<file path="src/rtl/rgb_led_arbiter_pkg.sv">
`default_nettype none
// +------------------------------------------------------------------+
// | Module  : led_pkg                                                 |
// | Brief   : Shared types and constants for the RGB LED arbiter.     |
// | Revision: 1.0 - initial release                                   |
// +------------------------------------------------------------------+
package led_pkg;

    typedef enum logic [0:0] {
        IDLE  = 1'b0,
        OWNED = 1'b1
    } state_t;

    localparam logic LED_OFF = 1'b1;

    localparam int R_IDX = 2;
    localparam int G_IDX = 1;
    localparam int B_IDX = 0;

endpackage
`default_nettype wire

</file>
<file path="src/rtl/rgb_led_arbiter_if.sv">
`default_nettype none
// +------------------------------------------------------------------+
// | Module  : rgb_led_arbiter_if                                      |
// | Brief   : Request/display bundle between status sources and LED.  |
// | Revision: 1.0 - initial release                                   |
// +------------------------------------------------------------------+
interface rgb_led_arbiter_if #(
    parameter int N_REQ    = 3,
    parameter int PWM_BITS = 8
);
    logic [N_REQ-1:0]          req;
    logic [3*N_REQ-1:0]        color;
    logic [PWM_BITS*N_REQ-1:0] level;
    logic [N_REQ-1:0]          grant;
    logic                      busy;
    logic                      led_r;
    logic                      led_g;
    logic                      led_b;

    modport master (
        output req, color, level,
        input  grant, busy, led_r, led_g, led_b
    );

    modport slave (
        input  req, color, level,
        output grant, busy, led_r, led_g, led_b
    );
endinterface
`default_nettype wire

</file>
<file path="src/rtl/rgb_led_arbiter_pwm.sv">
`default_nettype none
// +------------------------------------------------------------------+
// | Module  : led_pwm                                                 |
// | Brief   : Free-running PWM with registered active-low RGB pins.   |
// | Revision: 1.0 - initial release                                   |
// +------------------------------------------------------------------+
module led_pwm
    import led_pkg::*;
#(
    parameter int PWM_BITS = 8
) (
    input  wire logic                clk,
    input  wire logic                rst,
    input  wire logic [2:0]          i_latched_color,
    input  wire logic [PWM_BITS-1:0] i_latched_level,
    output logic                     o_led_r,
    output logic                     o_led_g,
    output logic                     o_led_b
);

    logic [PWM_BITS-1:0] r_pwm_cnt;
    logic [2:0]          w_on;

    // Strict less-than makes level 0 fully dark and max level one slot short of full.
    assign w_on = i_latched_color & {3{r_pwm_cnt < i_latched_level}};

    always_ff @(posedge clk) begin
        if (rst) begin
            r_pwm_cnt <= '0;
            o_led_r   <= LED_OFF;
            o_led_g   <= LED_OFF;
            o_led_b   <= LED_OFF;
        end else begin
            r_pwm_cnt <= r_pwm_cnt + PWM_BITS'(1);
            o_led_r   <= w_on[R_IDX] ? ~LED_OFF : LED_OFF;
            o_led_g   <= w_on[G_IDX] ? ~LED_OFF : LED_OFF;
            o_led_b   <= w_on[B_IDX] ? ~LED_OFF : LED_OFF;
        end
    end

endmodule
`default_nettype wire

</file>
<file path="src/rtl/rgb_led_arbiter.sv">
`default_nettype none
// +------------------------------------------------------------------+
// | Module  : rgb_led_arbiter                                         |
// | Brief   : Fixed-priority LED owner with minimum hold and PWM.     |
// | Revision: 1.0 - initial release                                   |
// +------------------------------------------------------------------+
module rgb_led_arbiter
    import led_pkg::*;
#(
    parameter int N_REQ       = 3,
    parameter int HOLD_CYCLES = 2500000,
    parameter int PWM_BITS    = 8
) (
    input  wire logic       clk_25m,
    input  wire logic       rst,
    rgb_led_arbiter_if.slave bus
);

    localparam int HOLD_W = $clog2(HOLD_CYCLES);
    localparam logic [HOLD_W-1:0] c_hold_reload = HOLD_W'(HOLD_CYCLES - 1);

    state_t              r_state;
    logic [N_REQ-1:0]    r_grant;
    logic                r_busy;
    logic [HOLD_W-1:0]   r_hold_cnt;
    logic [2:0]          r_latched_color;
    logic [PWM_BITS-1:0] r_latched_level;

    logic [N_REQ-1:0]    w_req;
    logic [N_REQ-1:0]    w_req_lowest;
    logic                w_any_req;
    logic                w_higher_req;
    logic                w_owner_req;
    logic                w_switch;
    logic                w_release;
    logic [N_REQ-1:0]    w_sel;
    logic [2:0]          w_sel_color;
    logic [PWM_BITS-1:0] w_sel_level;

    assign w_req        = bus.req;
    // Isolate the lowest set bit: it is the winner whether it is above or below the owner.
    assign w_req_lowest = w_req & (~w_req + N_REQ'(1));
    assign w_any_req    = |w_req;
    assign w_higher_req = |(w_req & (r_grant - N_REQ'(1)));
    assign w_owner_req  = |(w_req & r_grant);

    always_comb begin
        w_switch  = 1'b0;
        w_release = 1'b0;
        if (r_state == IDLE) begin
            w_switch = w_any_req;
        end else if (r_hold_cnt == '0) begin
            w_switch  = w_higher_req || (!w_owner_req && w_any_req);
            w_release = !w_any_req;
        end
    end

    assign w_sel = w_switch ? w_req_lowest : r_grant;

    always_comb begin
        w_sel_color = '0;
        w_sel_level = '0;
        for (int i = 0; i < N_REQ; i++) begin
            if (w_sel[i]) begin
                w_sel_color = w_sel_color | bus.color[3*i +: 3];
                w_sel_level = w_sel_level | bus.level[PWM_BITS*i +: PWM_BITS];
            end
        end
    end

    always_ff @(posedge clk_25m) begin
        if (rst) begin
            r_state         <= IDLE;
            r_grant         <= '0;
            r_busy          <= 1'b0;
            r_hold_cnt      <= '0;
            r_latched_color <= '0;
            r_latched_level <= '0;
        end else begin
            case (r_state)
                IDLE: begin
                    if (w_switch) begin
                        r_state    <= OWNED;
                        r_grant    <= w_req_lowest;
                        r_busy     <= 1'b1;
                        r_hold_cnt <= c_hold_reload;
                    end
                end
                OWNED: begin
                    if (r_hold_cnt != '0) begin
                        r_hold_cnt <= r_hold_cnt - HOLD_W'(1);
                    end else if (w_switch) begin
                        r_grant    <= w_req_lowest;
                        r_hold_cnt <= c_hold_reload;
                    end else if (w_release) begin
                        r_state <= IDLE;
                        r_grant <= '0;
                        r_busy  <= 1'b0;
                    end
                end
                default: r_state <= IDLE;
            endcase

            // Clearing on release keeps the pins dark in IDLE without a separate gate.
            if (w_release) begin
                r_latched_color <= '0;
                r_latched_level <= '0;
            end else if (w_switch || w_owner_req) begin
                r_latched_color <= w_sel_color;
                r_latched_level <= w_sel_level;
            end
        end
    end

    assign bus.grant = r_grant;
    assign bus.busy  = r_busy;

    led_pwm #(
        .PWM_BITS (PWM_BITS)
    ) u_led_pwm (
        .clk             (clk_25m),
        .rst             (rst),
        .i_latched_color (r_latched_color),
        .i_latched_level (r_latched_level),
        .o_led_r         (bus.led_r),
        .o_led_g         (bus.led_g),
        .o_led_b         (bus.led_b)
    );

endmodule
`default_nettype wire

</file>
<file path="src/flat_wrapper.sv">
// flat-port wrapper written by rule: the top's interface ports become plain ports
module rgb_led_arbiter_flat import led_pkg::*;
#(
    parameter int N_REQ       = 3,
    parameter int HOLD_CYCLES = 2500000,
    parameter int PWM_BITS    = 8
)
  (clk_25m, rst, bus_req, bus_color, bus_level, bus_grant, bus_busy, bus_led_r, bus_led_g, bus_led_b);
  rgb_led_arbiter_if #(.N_REQ(N_REQ), .PWM_BITS(PWM_BITS)) bus_i ();
  input  wire logic clk_25m;
  input  wire logic rst;
  input wire logic [$bits(bus_i.req)-1:0] bus_req;
  input wire logic [$bits(bus_i.color)-1:0] bus_color;
  input wire logic [$bits(bus_i.level)-1:0] bus_level;
  output wire logic [$bits(bus_i.grant)-1:0] bus_grant;
  output wire logic [$bits(bus_i.busy)-1:0] bus_busy;
  output wire logic [$bits(bus_i.led_r)-1:0] bus_led_r;
  output wire logic [$bits(bus_i.led_g)-1:0] bus_led_g;
  output wire logic [$bits(bus_i.led_b)-1:0] bus_led_b;
  assign bus_i.req = bus_req;
  assign bus_i.color = bus_color;
  assign bus_i.level = bus_level;
  assign bus_grant = bus_i.grant;
  assign bus_busy = bus_i.busy;
  assign bus_led_r = bus_i.led_r;
  assign bus_led_g = bus_i.led_g;
  assign bus_led_b = bus_i.led_b;
  rgb_led_arbiter #(.N_REQ(N_REQ), .HOLD_CYCLES(HOLD_CYCLES), .PWM_BITS(PWM_BITS)) u_core (.clk_25m(clk_25m), .rst(rst), .bus(bus_i));
endmodule
</file>
<file path="config.mk">
export PLATFORM = ihp-sg13g2
export DESIGN_NAME = rgb_led_arbiter_flat
export DESIGN_NICKNAME = d
export VERILOG_FILES = /design/src/rtl/rgb_led_arbiter_pkg.sv /design/src/rtl/rgb_led_arbiter_if.sv /design/src/rtl/rgb_led_arbiter_pwm.sv /design/src/rtl/rgb_led_arbiter.sv /design/src/flat_wrapper.sv
export SDC_FILE = /design/constraint.sdc
export NUM_CORES = 1
export LEC_CHECK = 0
export ABC_AREA = 1
export BUFFER_PORTS_ARGS = -buffer_cell sg13g2_buf_2
export CELL_PAD_IN_SITES_DETAIL_PLACEMENT = 1
export CELL_PAD_IN_SITES_GLOBAL_PLACEMENT = 2
export CORE_ASPECT_RATIO = 2
export CORE_MARGIN = 20
export CORE_UTILIZATION = 33
export DETAILED_ROUTE_END_ITERATION = 6
export PLACE_DENSITY = 0.76
export SLEW_MARGIN = 20
export SYNTH_ARGS = -nofsm -noshare
export SYNTH_HDL_FRONTEND = slang
export SYNTH_HIERARCHICAL = 1
export SYNTH_SLANG_ARGS = --single-unit
</file>
<file path="constraint.sdc">
create_clock -name clk_25m -period 1.5 [get_ports clk_25m]
set_input_delay 0.075 -clock clk_25m [delete_from_list [all_inputs] [get_ports clk_25m]]
set_output_delay 0.075 -clock clk_25m [all_outputs]
set_load 0.02 [all_outputs]
</file>
# Yosys cells after proc, flatten, opt, wreduce, memory -nomap -nowiden
# Index checks and enable logic that the tools add are counted.
[classes]
n_bitwise = 10
mux = 31
eq_ne = 5
reduce_logical = 13
add_sub_neg = 4
order_cmp = 1
[ops]
columns = ["op", "n"]
rows = [
  ["two-way mux 22 bit", 2],
  ["one-hot mux 22 bit (2 select lines)", 1],
  ["two-way mux 8 bit", 3],
  ["logical NOT 22 bit", 1],
  ["nonzero test 22 bit", 1],
  ["subtractor 22 x 1 -> 22 bit, second input constant", 1],
  ["two-way mux 3 bit", 7],
  ["OR 8 bit", 2],
  ["two-way mux 1 bit", 15],
  ["bitwise AND 3 bit", 4],
  ["OR reduction 3 bit", 3],
  ["adder 8 x 1 -> 8 bit, second input constant", 1],
  ["< comparator 8 bit", 1],
  ["!= test 2 bit, second input constant", 3],
  ["OR 3 bit", 2],
  ["one-hot mux 3 bit (2 select lines)", 1],
  ["one-hot mux 1 bit (2 select lines)", 2],
  ["AND reduction 4 bit", 1],
  ["adder 3 x 1 -> 3 bit, second input constant", 1],
  ["!= test 3 bit, second input constant", 1],
  ["inverter 3 bit", 1],
  ["subtractor 3 x 1 -> 3 bit, second input constant", 1],
  ["logical NOT 1 bit", 2],
  ["logical OR 1 bit", 2],
  ["other kinds (5)", 5],
]
[word_totals]
inputBits = 38
register_bits = 49

# Depth between registers and ports, before layout
# Gate-level depths: netlist of run 1.
[depth]
word_depth = 13
ltp_mapped = 15
ltp_nobuf = 13

# By module
# Netlist of run 1, hierarchy kept.
[by_module_without_submodules]
columns = ["module", "instances", "cells_each", "seq_area_each_um2", "area_per_inst_um2"]
rows = [
  ["rgb_led_arbiter", 1, 322, 1861.6, 4457.9],
  ["led_pwm", 1, 75, 538.9, 1064.9],
]

# Least setup slack after synthesis of run 1
# No wires, ideal clock.
[synth_timing]
kind = "register -> register"
startpoint = "register u_core.r_hold_cnt[0]"
endpoint = "register u_core.r_latched_color[0]"
path_slack_ns = -0.130
period_less_slack_ns = 1.630
t_arrival_ns = 1.512
path_stages_with_launch = 16
setup_time_ns = 0.118
path_cell_list = "dfrbpq_1 -> nor2_2 -> nand3_1 -> nor3_2 -> nand4_1 -> nor2_2 -> nand3_1 -> nand2_2 -> buf_8 -> nand3_1 -> nand2_2 -> buf_8 -> nand2_2 -> nand2_2 -> nor2_2 -> nor2b_2"
[synth_via]
elab_chain_cells = 9
elab_cells_between_ends = 13
classes_between = "mux: 8; bitwise: 2; reduce/logical: 3"
[synth_rtl]
columns = ["element", "line_no", "rtl"]
rows = [
  ["from (decl)", "rgb_led_arbiter.sv:25", "logic [HOLD_W-1:0] r_hold_cnt;"],
  ["from (signal assigned)", "rgb_led_arbiter.sv:86", "r_hold_cnt <= c_hold_reload;"],
  ["from (signal assigned)", "rgb_led_arbiter.sv:91", "r_hold_cnt <= r_hold_cnt - HOLD_W'(1);"],
  ["from (signal assigned)", "rgb_led_arbiter.sv:94", "r_hold_cnt <= c_hold_reload;"],
  ["logical NOT 22 bit (*)", "rgb_led_arbiter.sv:52", "end else if (r_hold_cnt == '0) begin"],
  ["two-way mux 1 bit", "rgb_led_arbiter.sv:52", ""],
  ["two-way mux 1 bit", "rgb_led_arbiter.sv:50", "if (r_state == IDLE) begin"],
  ["two-way mux 3 bit", "rgb_led_arbiter.sv:58", "assign w_sel = w_switch ? w_req_lowest : r_grant;"],
  ["two-way mux 3 bit", "rgb_led_arbiter.sv:64", "if (w_sel[i]) begin"],
  ["OR 3 bit", "rgb_led_arbiter.sv:65", "w_sel_color = w_sel_color | bus.color[3*i +: 3];"],
  ["two-way mux 3 bit", "rgb_led_arbiter.sv:64", ""],
  ["OR 3 bit", "rgb_led_arbiter.sv:65", ""],
  ["two-way mux 3 bit", "rgb_led_arbiter.sv:64", ""],
  ["to (signal assigned)", "rgb_led_arbiter.sv:109", "r_latched_color <= w_sel_color;"],
  ["to (decl)", "rgb_led_arbiter.sv:26", "logic [2:0] r_latched_color;"],
]
# Every way passes the cells marked *; elsewhere a longest branch is shown, timed or not.
# A chain may end at the register's enable or synchronous reset.

# Worst setup path after layout of run 1
[layout_timing]
startpoint = "register u_core.r_hold_cnt[0]"
endpoint = "register u_core.r_latched_level[6]"
[layout_via]
elab_chain_cells = 9
elab_cells_between_ends = 13
classes_between = "mux: 8; bitwise: 2; reduce/logical: 3"
[layout_rtl]
columns = ["element", "line_no", "rtl"]
rows = [
  ["logical NOT 22 bit (*)", "rgb_led_arbiter.sv:52", ""],
  ["two-way mux 1 bit", "rgb_led_arbiter.sv:52", ""],
  ["two-way mux 1 bit", "rgb_led_arbiter.sv:50", ""],
  ["two-way mux 3 bit", "rgb_led_arbiter.sv:58", ""],
  ["two-way mux 8 bit", "rgb_led_arbiter.sv:64", ""],
  ["OR 8 bit", "rgb_led_arbiter.sv:66", "w_sel_level = w_sel_level | bus.level[PWM_BITS*i +: PWM_BITS];"],
  ["two-way mux 8 bit", "rgb_led_arbiter.sv:64", ""],
  ["OR 8 bit", "rgb_led_arbiter.sv:66", ""],
  ["two-way mux 8 bit", "rgb_led_arbiter.sv:64", ""],
  ["to (signal assigned)", "rgb_led_arbiter.sv:110", "r_latched_level <= w_sel_level;"],
  ["to (decl)", "rgb_led_arbiter.sv:27", "logic [PWM_BITS-1:0] r_latched_level;"],
]
# Marked as above.

==> flow_summary.toml, run 1 <==
[status]
status = "finished with violations"
violations = "setup timing"

[timing]
clock_skew_ns = 0.00311
drv_fanout = 0
slew_viol_final = 0
period_needed_ns = 1.62
rsz0062_at_grt = "yes"
hold_viol = 0
max_slew_margin = 0.918
setup_viol = 22
setup_tns_ns = -1.58
fmax_mhz = 615
tightest_slew_ns = 0.206
fin_crit_sh = 1.08
layout_setup_ws_ns = -0.125

[synthesis]
yosys-top-cells-area = "dfrbpq_1, nand2_1, nand2_2"
syn_area_per_cell_um2 = 13.9
ys_types = 30
synth_cells = 397
ys_seq_area_frac = 0.435
synth_area_leader_cell = "dfrbpq_1"
yosysWarnings = 5
syn_area_mm2 = 0.00552
synth_seq_cells = 49
synth.top_cell.area_share = 0.435

[floorplanning]
dieHeight_um = 223
io_pins = 45
fp-row-count = 47
floorplan.initialDensity = 0.341
die_w_um = 131
taps = 0
coreArea_mm2 = 0.0162
fp.dieArea_mm2 = 0.0293

[setup_path]
critical_path_class = "reg2reg"
r2r_slack_ns = -0.12
required_ns = 1.56
cp-end-kind = "register"
rr_startpoint = "u_core/r_hold_cnt[0]"
path_max_fanout = 6
crit_arrival_ns = 1.69
startpoint_type = "register"
ff2ff_path_depth = 15
r2r_end = "u_core/r_latched_level[6]"

[route]
routed_wl_um = 13200
drt_pass1_iterations = 6
wl_metal4_um = 279
avgViaCountPerCell = 5.07
drc = 0
detail-route-antenna-nets = 0
wl_per_cell_um = 23.0
wl_metal3_um = 4370
wl_metal2_um = 8520
vias = 2903
drtIter0Drc = 123

[final_layout]
drive_gt1_frac = 0.305
nets = 606
layout.cells.non_filler = 573
fillers = 1263
diodes = 0
final_cell_mix = "nand2_1, buf_1, buf_2"
final_common_cell = "nand2_1"
syn_to_final_growth_pct = 31.4

[clock_tree]
htreeDepth = 3
numClockSinks = 49
clockBufferDepth = 2
clk_pin_slew_ns = 0.03
cts_root_buf = "buf_8"
clk_latency_ns = 0.18
cts_buffers = 9
cts_tree = "built"

[global_routing]
grt_max_degree = 9
grt_usage = 0.0660
grt_pass1_wl_um = 20800
antenna_found_initial = 0
grt_overflow_total = 0
grt_pass1_vias = 3102

[min_path]
hold-path-endpoint = "u_core/r_state"
hold_path_class = "in2reg"
hold_depth = 2
min_from = "rst"

[place]
hpwl_um = 10900
dp.cells = 544
place_congestion = 0.557
port_buffers = 44

[pwr]
p_per_area_mw_per_mm2 = 437
leakagePower_nw = 533
ir_worst_vdd_mv = 18.6

[job]
maxCapViolCount = 0
## logic make-up (layout without fill, tap and decap cells)
logic type                Yosys count  in the layout  share of synthesized area
AOI/OAI and AO/OA                  66             66                      0.118
xor gates and xnor gates            5              5                     0.0131
buffers and inverters              60            189                     0.0798
and+or+nand+nor                   215            215                      0.352
other                               2             49                    0.00263
DFF                                49             49                      0.435
## flip-flops by register name (all words and copies together), names as in the netlist
signal	flops
u_core/r_state	1
u_core/r_latched_level	8
u_core/bus.busy	1
u_core/u_led_pwm/o_led_r	1
u_core/u_led_pwm/o_led_b	1
u_core/r_latched_color	3
u_core/bus.grant	3
u_core/u_led_pwm/o_led_g	1
u_core/u_led_pwm/r_pwm_cnt	8
u_core/r_hold_cnt	22
## report_power, final
part / internal [mW] / total (mW) / switching, mW
logic: 0.213 / 0.473 / 0.260
registers: 1.85 / 1.89 / 0.0366
clock network: 0.456 / 0.811 / 0.355
## worst max-delay path by stage
stage | startpoint | end | depth (start not counted) | slack, ns
finish | u_core/r_hold_cnt[0] | u_core/r_latched_level[6] | 15 | -0.12
global route | u_core/r_hold_cnt[0] | u_core/r_latched_level[6] | 15 | -0.33
CTS | u_core/r_hold_cnt[0] | u_core/r_latched_level[6] | 15 | -0.12
detailed placement | u_core/r_hold_cnt[5] | u_core/r_latched_level[7] | 14 | -0.15
global placement | u_core/r_hold_cnt[0] | u_core/r_latched_color[2] | 14 | -0.11
floorplan | u_core/r_hold_cnt[0] | u_core/r_latched_level[4] | 15 | -0.12
## layer usage
| layer | global-route usage | part of all wire | vias up |
|---|---|---|---|
| Metal2 | 0.203 | 0.65 | 1263 |
| Metal3 | 0.0768 | 0.33 | 42 |
| Metal5 | 0 | 0 | - |
| Metal4 | 0.00230 | 0.021 | 0 |
| Metal1 | - | - | 1598 |
## cells in the mapped netlist, drive strengths merged
cell    instances
or2             1
dfrbpq         49
nand4           1
a221oi          4
tiehi           2
and2            2
nor2b          16
nand3b          1
nor3           18
nand2b         10
a22oi           4
a21oi          36
buf            14
o21ai          16
nor2           46
xnor2           5
nor4            1
inv            46
nand2         109
nand3          10
a21o            6
## metrics by stage
step                       util  setup WS (ns)  power (mW)  hold slack, ns  instance area [µm²]
after global placement    0.412         -0.108        2.34           0.265                 6680
after global routing      0.448         -0.327        3.31          0.0757                 7260
after CTS                 0.437         -0.120        3.19          0.0664                 7090
after floorplan               -         -0.116        2.18           0.182                 5870
after detailed placement  0.412         -0.149        2.35           0.262                 6680
final                     0.448         -0.125        3.17          0.0702                 7260
## what timing repair did
action | CTS | global route
setup endpoints to repair | 29 | 38
setup buffers | 13 | 28
pin swaps | 7 | 8
hold buffers | 0 | 0
gates resized for setup | 14 | 23
hold endpoints to repair | 0 | 0
## area by class of cell
cell class | count | area, µm² | share of cell area
Tie cell | 49 | 356 | 0.0490
Clock inverter | 7 | 38.1 | 0.00525
Multi-Input combinational cell | 286 | 2760 | 0.381
Timing Repair Buffer | 127 | 1210 | 0.167
Sequential cell | 49 | 2400 | 0.331
Clock buffer | 9 | 212 | 0.0293
Inverter | 46 | 272 | 0.0375
## critical path, cell delays in order (launching register included)
cell and delay [ns]:
dfrbpq_2 0.18, nor2_2 0.08, nand3_1 0.14, nor3_2 0.11
nand4_1 0.11, buf_2 0.12, nor2_2 0.06, nand3_1 0.09
nand2_2 0.09, nand3_1 0.13, nand2_2 0.11, buf_8 0.11
nand2_2 0.06, nand2_2 0.04, nor2_2 0.03, nor2b_2 0.04
(Power assumes the default switching activity.)
==> inputs of run 2 (changes only) <==
--- a/config.mk
+++ b/config.mk
@@ -5,15 +5,15 @@
 export SDC_FILE = /design/constraint.sdc
 export NUM_CORES = 1
 export LEC_CHECK = 0
-export ABC_AREA = 1
+export ABC_AREA = 0
 export BUFFER_PORTS_ARGS = -buffer_cell sg13g2_buf_2
 export CELL_PAD_IN_SITES_DETAIL_PLACEMENT = 1
 export CELL_PAD_IN_SITES_GLOBAL_PLACEMENT = 2
 export CORE_ASPECT_RATIO = 2
 export CORE_MARGIN = 20
-export CORE_UTILIZATION = 33
+export CORE_UTILIZATION = 34
 export DETAILED_ROUTE_END_ITERATION = 6
-export PLACE_DENSITY = 0.76
+export PLACE_DENSITY_LB_ADDON = 0.1
 export SLEW_MARGIN = 20
 export SYNTH_ARGS = -nofsm -noshare
 export SYNTH_HDL_FRONTEND = slang
==> run 2 against run 1 <==
  * The flow now finishes without violations
  * Clock power shrank 0.9%
  * Design area is 4.0% lower
  * Clock skew is essentially flat
  * Clock-buffer cell count unchanged
  * Combinational power is 1% lower
  * Area after synthesis down 5.2%
  * Die area decreased by 6.1%
  * Sequential share of layout area up 1.3 points
  * Register-to-register slack improved by 0.13 ns
  * Critical path type unchanged
  * Largest power group unchanged
==> flow_summary.toml, run 2 <==
[synthesis]
ys_types = 33
synth-main-ff-cell = "dfrbpq_1"
syn_area_per_cell_um2 = 15.0
syn_area_mm2 = 0.00524
synth_seq_cells = 49
synth_common_cells = "dfrbpq_1, nor2_1, nand2_1"
synth_cells = 350
yosys-top-cells-area = "dfrbpq_1, nor2_1, nand3_1"
synth_area_leader_cell = "dfrbpq_1"
synthMostInstantiatedCell = "dfrbpq_1"
synth.top_cell.area_share = 0.458
yosysWarnings = 5
ys_seq_area_frac = 0.458

[setup_path]
crit_arrival_ns = 1.52
worstPathCellList = "nor4_2 > nand3_1 > buf_4 > buf_1 > buf_8 > nor4_2 > nor2b_2 > buf_2 > o21ai_1 > a221oi_1"
cp_num_buf_inv = 4
cp_slowest_cell = "dfrbpq_1"
critical_path_class = "reg2reg"
cp_top_family = "simple AND/OR/NAND/NOR gates"
startpoint_type = "register"
critPathMaxStageDelay_ns = 0.18
crit_path_frequent_cell = "nor4_2"
cp-end-kind = "register"
required_ns = 1.53
path_max_fanout = 4

[timing]
fmax_mhz = 670
clock_skew_ns = 0.00344
setup_viol = 0
max_slew_margin = 0.868
drv_fanout = 0
rsz0062_at_grt = "yes"
finalHoldWorstSlack_ns = 0.0871
tightest_slew_ns = 0.330
hold_viol = 0
layout_setup_ws_ns = 0.00773
slew_viol_final = 0
fin_crit_sh = 0.995
period_needed_ns = 1.49

[clock_tree]
cts_hold_buffers = 0
cts_tree = "built"
cts_root_buf = "buf_8"
cts_buffers = 9
numClockSinks = 49
clk_pin_slew_ns = 0.03
htreeDepth = 3
clockBufferDepth = 2
clk_latency_ns = 0.18

[route]
drt_pass1_iterations = 5
drtIter0Drc = 152
avgViaCountPerCell = 5.68
routed_wl_um = 13500
detail-route-antenna-nets = 0
drc = 0
vias = 2972
wl_per_cell_um = 25.8

[pwr]
total_power_mw = 3.16
ir_worst_vdd_mv = 3.89
p_per_area_mw_per_mm2 = 454
leakagePower_nw = 470

[global_routing]
grt_usage = 0.0689
grt_overflow_total = 0
grt_pass1_wl_um = 20500
grt_max_degree = 9
grt_pass1_vias = 3035
antenna_found_initial = 0

[final_layout]
nets = 556
final_common_cell = "buf_1"
largest_reg_flops = 22
drive_gt1_frac = 0.205
layout.cells.non_filler = 523
diodes = 0
final_cell_mix = "buf_1, buf_2, tiehi"
fin_area_mm2 = 0.00697
top_regs = "u_core/r_hold_cnt x22, u_core/r_latched_level x8, u_core/u_led_pwm/r_pwm_cnt x8"
syn_to_final_growth_pct = 33.1
top_register = "u_core/r_hold_cnt"

[place]
dp.cells = 496
hpwl_um = 11100
place_area_mm2 = 0.00642
port_buffers = 44
place_congestion = 0.486
place_ws_ns = -0.108

[floorplanning]
coreArea_mm2 = 0.0149
fp.dieArea_mm2 = 0.0275
dieHeight_um = 216
fp-row-count = 45
io_pins = 45
floorplan.initialDensity = 0.352
taps = 0
die_w_um = 128

[job]
maxCapViolCount = 0

[min_path]
hold_path_class = "in2reg"

[status]
status = "complete, no violations"
-- run 2: cell types whose count changed in the layout (fill, tap and decap cells not counted), sizes merged, moves of 8 or more --
| cell | change |
|---|---|
| nand3 | +17 |
| a21oi | -20 |
| inv | -26 |
| nand3b | +11 |
| nor3 | -9 |
| nand2 | -79 |
| nor2b | -8 |
| a22oi | +17 |
| nand2b | +8 |
-- run 2: worst paths after layout --
path	startpoint	end	slack, ns	cells past startpoint
worst max-delay path	u_core/r_hold_cnt[1]	u_core/r_hold_cnt[13]	0.008	10
worst max register to register	u_core/r_hold_cnt[1]	u_core/r_hold_cnt[13]	0.008	10
worst min register to register	u_core/r_latched_color[0]	u_core/u_led_pwm/o_led_b	0.27	1
worst min-delay path	rst	u_core/r_hold_cnt[8]	0.09	2
-- run 2: cell families after synthesis --
group,after synthesis,share of synthesized area
multiplexers,1,0.00347
AND/OR/NAND/NOR,169,0.293
AO/OA/AOI/OAI,82,0.168
other,2,0.00277
buffers and inverters,39,0.0520
XOR/XNOR,8,0.0222
flip-flops,49,0.458
-- run 2: repair_timing --
item | 4_1_cts | 5_1_grt
pin swaps | 8 | 26
setup buffers | 5 | 6
hold endpoints to repair | 0 | 0
endpoints found under the setup margin | 20 | 25
resized for setup | 5 | 35
-- run 2: routing by layer --
| metal | GRT usage | routed length [µm] | up-vias |
|---|---|---|---|
| Metal4 | 0.00274 | 647 | 0 |
| Metal3 | 0.0819 | 4460 | 88 |
| Metal5 | 0 | 0 | - |
| Metal1 | - | - | 1560 |
| Metal2 | 0.207 | 8370 | 1324 |
-- run 2: where the power goes --
part           total, mW  switching (mW)  internal (mW)
registers           1.89          0.0404           1.85
logic              0.467           0.250          0.217
clock network      0.804           0.348          0.456
-- run 2: final cells by class --
cell class / count / area [µm²]
clock buffer: 9 / 212
multi-input combinational: 260 / 2650
clock inverter: 7 / 38.1
sequential: 49 / 2400
timing repair buffer: 129 / 1200
fill: 1105 / 7890
inverter: 20 / 109
tie: 49 / 356
-- run 2: through the flow --
stage / TNS [ns] / util
final: 0 / 0.469
after global routing: -1.76 / 0.469
after CTS: 0 / 0.453
after detailed placement: -1.13 / 0.432
after global placement: -0.460 / 0.432
after floorplan: 0 / -
==> inputs of run 3 (changes only) <==
--- a/config.mk
+++ b/config.mk
@@ -17,5 +17,4 @@
 export SLEW_MARGIN = 20
 export SYNTH_ARGS = -nofsm -noshare
 export SYNTH_HDL_FRONTEND = slang
-export SYNTH_HIERARCHICAL = 1
 export SYNTH_SLANG_ARGS = --single-unit
==> run 3 against run 2 <==
  * The flow now finishes with violations (setup timing)
  * Die area shrank 0.52%
  * Global-route usage grew 0.46 points
  * Power grew 1.9%
  * Clock power grew 2.7%
  * Flip-flop and latch count is the same
  * Cell count grew 1.9%
  * First-iteration DRC count shrank 6.6%
  * Sequential share of layout area shrank 0.76 points
  * Area after synthesis shrank 0.69%
  * Clock skew grew 0.0018 ns
  * Fmax shrank 13%
  * Critical endpoint is now u_core.r_latched_color[0]
  * Largest cell class unchanged
  * Highest routed layer unchanged
==> flow_summary.toml, run 3 <==
[setup_path]
required_ns = 1.53
r2r_end = "u_core.r_latched_color[0]"
critPathMaxStageDelay_ns = 0.23
path_max_fanout = 4
cp-end-kind = "register"
worstPathCellList = "nor4_2 > nand3_1 > buf_4 > or4_1 > a221oi_1 > and3_2 > buf_2 > a221oi_1 > a221oi_1"
crit_arrival_ns = 1.74
cp_slowest_cell = "or4_1"
startpoint_type = "register"
rr_startpoint = "u_core.r_hold_cnt[3]"
ff2ff_path_depth = 9
cp_top_family = "simple AND/OR/NAND/NOR gates"
r2r_slack_ns = -0.21
cp_num_buf_inv = 2
crit_path_frequent_cell = "a221oi_1"
critical_path_class = "reg2reg"

[synthesis]
synth_cells = 343
synth_area_leader_cell = "dfrbpq_1"
yosys-top-cells-area = "dfrbpq_1, a22oi_1, a221oi_1"
synth_seq_cells = 49
synth_common_cells = "dfrbpq_1, a22oi_1, nor2_1"
syn_area_per_cell_um2 = 15.2
synth-main-ff-cell = "dfrbpq_1"
ys_types = 30
synth.top_cell.area_share = 0.462
synthMostInstantiatedCell = "dfrbpq_1"
yosysWarnings = 1
ys_seq_area_frac = 0.462
syn_area_mm2 = 0.00520

[global_routing]
grt_usage = 0.0735
grt_max_degree = 9
grt_pass1_vias = 3061
grt_pass1_wl_um = 21600
grt_overflow_total = 0
antenna_found_initial = 0

[status]
status = "finished with violations"
violations = "setup timing"

[floorplanning]
coreArea_mm2 = 0.0148
taps = 0
fp.dieArea_mm2 = 0.0274
io_pins = 45
floorplan.initialDensity = 0.352
dieHeight_um = 215
fp-row-count = 45
die_w_um = 127

[timing]
layout_setup_ws_ns = -0.208
fmax_mhz = 585
period_needed_ns = 1.71
rsz0062_at_grt = "yes"
max_slew_margin = 0.880
clock_skew_ns = 0.00522
fin_crit_sh = 1.14
tightest_slew_ns = 0.301
drv_fanout = 0
hold_viol = 0
setup_viol = 26
slew_viol_final = 0

[pwr]
p_clk_frac = 0.256
p_sw_mw = 0.684
p_per_area_mw_per_mm2 = 452
leakagePower_nw = 458
internal_power_mw = 2.54
swShare = 0.212
seq_power_share = 0.588
ir_worst_vdd_mv = 5.39
combPwrFrac = 0.156

[final_layout]
top_regs = "u_core.r_hold_cnt x22, u_core.r_latched_level x8, u_core.u_led_pwm.r_pwm_cnt x8"
diodes = 0
largest_reg_flops = 22
final_common_cell = "buf_1"
top_register = "u_core.r_hold_cnt"
final_cell_mix = "buf_1, buf_2, tiehi"
nets = 566
syn_to_final_growth_pct = 37.1
fin_area_mm2 = 0.00713
drive_gt1_frac = 0.212

[route]
vias = 3185
routed_wl_um = 14200
avgViaCountPerCell = 5.98
wl_metal2_um = 9080
wl_metal4_um = 670
wl_metal3_um = 4470
detail-route-antenna-nets = 0
drc = 0
drtIter0Drc = 142
drt_pass1_iterations = 4
wl_per_cell_um = 26.7

[place]
hpwl_um = 11400
place_congestion = 0.544
place_area_mm2 = 0.00653
port_buffers = 44
place_ws_ns = -0.432

[clock_tree]
cts_buffers = 9
cts_tree = "built"
clk_pin_slew_ns = 0.03
clockBufferDepth = 2
htreeDepth = 3
numClockSinks = 49
cts_root_buf = "buf_8"
clk_latency_ns = 0.18

[min_path]
min_from = "rst"
hold_path_class = "in2reg"
hold_depth = 2
hold-path-endpoint = "u_core.bus.grant[1]"

[job]
maxCapViolCount = 0
run 3: power by group through the flow:
stage | registers (mW) | logic (mW) | clock network, mW
global placement | 1.91 | 0.440 | 0
global route | 1.90 | 0.552 | 0.892
finish | 1.90 | 0.503 | 0.826
CTS | 1.90 | 0.481 | 0.844
floorplan | 1.91 | 0.233 | 0
detailed placement | 1.91 | 0.447 | 0
run 3: metrics by stage:
stage	TNS (ns)	std cells	total power, mW	hold slack, ns	utilization
global placement	-8.81	502	2.35	0.274	0.442
CTS	-2.12	530	3.22	0.0896	0.473
global route	-5.22	533	3.35	0.0912	0.483
detailed placement	-9.11	502	2.36	0.269	0.442
finish	-2.62	533	3.22	0.0918	0.483
floorplan	-1.78	391	2.14	0.202	-
run 3: per-layer routing:
metal | up-vias | global-route usage | share of wire
Metal4 | 0 | 0.00327 | 0.047
Metal5 | - | 0 | 0
Metal3 | 99 | 0.0821 | 0.31
Metal1 | 1620 | - | -
Metal2 | 1466 | 0.227 | 0.64
run 3: how the worst max path moves through the flow:
stage	cells after the start	from	slack, ns	to
after floorplan	9	u_core.r_hold_cnt[1]	-0.17	u_core.r_latched_color[2]
final	9	u_core.r_hold_cnt[3]	-0.21	u_core.r_latched_color[0]
after global placement	8	u_core.r_hold_cnt[7]	-0.41	u_core.r_latched_color[2]
after CTS	9	u_core.r_hold_cnt[3]	-0.17	u_core.r_latched_color[0]
after global routing	12	u_core.r_hold_cnt[3]	-0.29	u_core.r_hold_cnt[18]
after detailed placement	9	u_core.r_hold_cnt[4]	-0.43	u_core.r_latched_color[0]
run 3: cells by family after synthesis:
group | share of synthesized area
xor gates and xnor gates | 0.0195
and+or+nand+nor | 0.200
other | 0.00140
AOI/OAI and AO/OA | 0.252
DFF | 0.462
buffers and inverters | 0.0611
muxes | 0.00349
run 3: layout make-up:
type	instances	area, µm²
clock buffer	9	212
clock inverter	7	38.1
fill	1109	7650
inverter	31	176
multi-input combinational	244	2600
sequential	49	2400
tie	49	356
timing repair buffer	144	1340
run 3: repair_timing:
item | in CTS | in global routing
endpoints found under the setup margin | 36 | 37
setup buffers | 13 | 5
hold buffers | 0 | 0
pin swaps | 31 | 9
gates resized for setup | 26 | 24
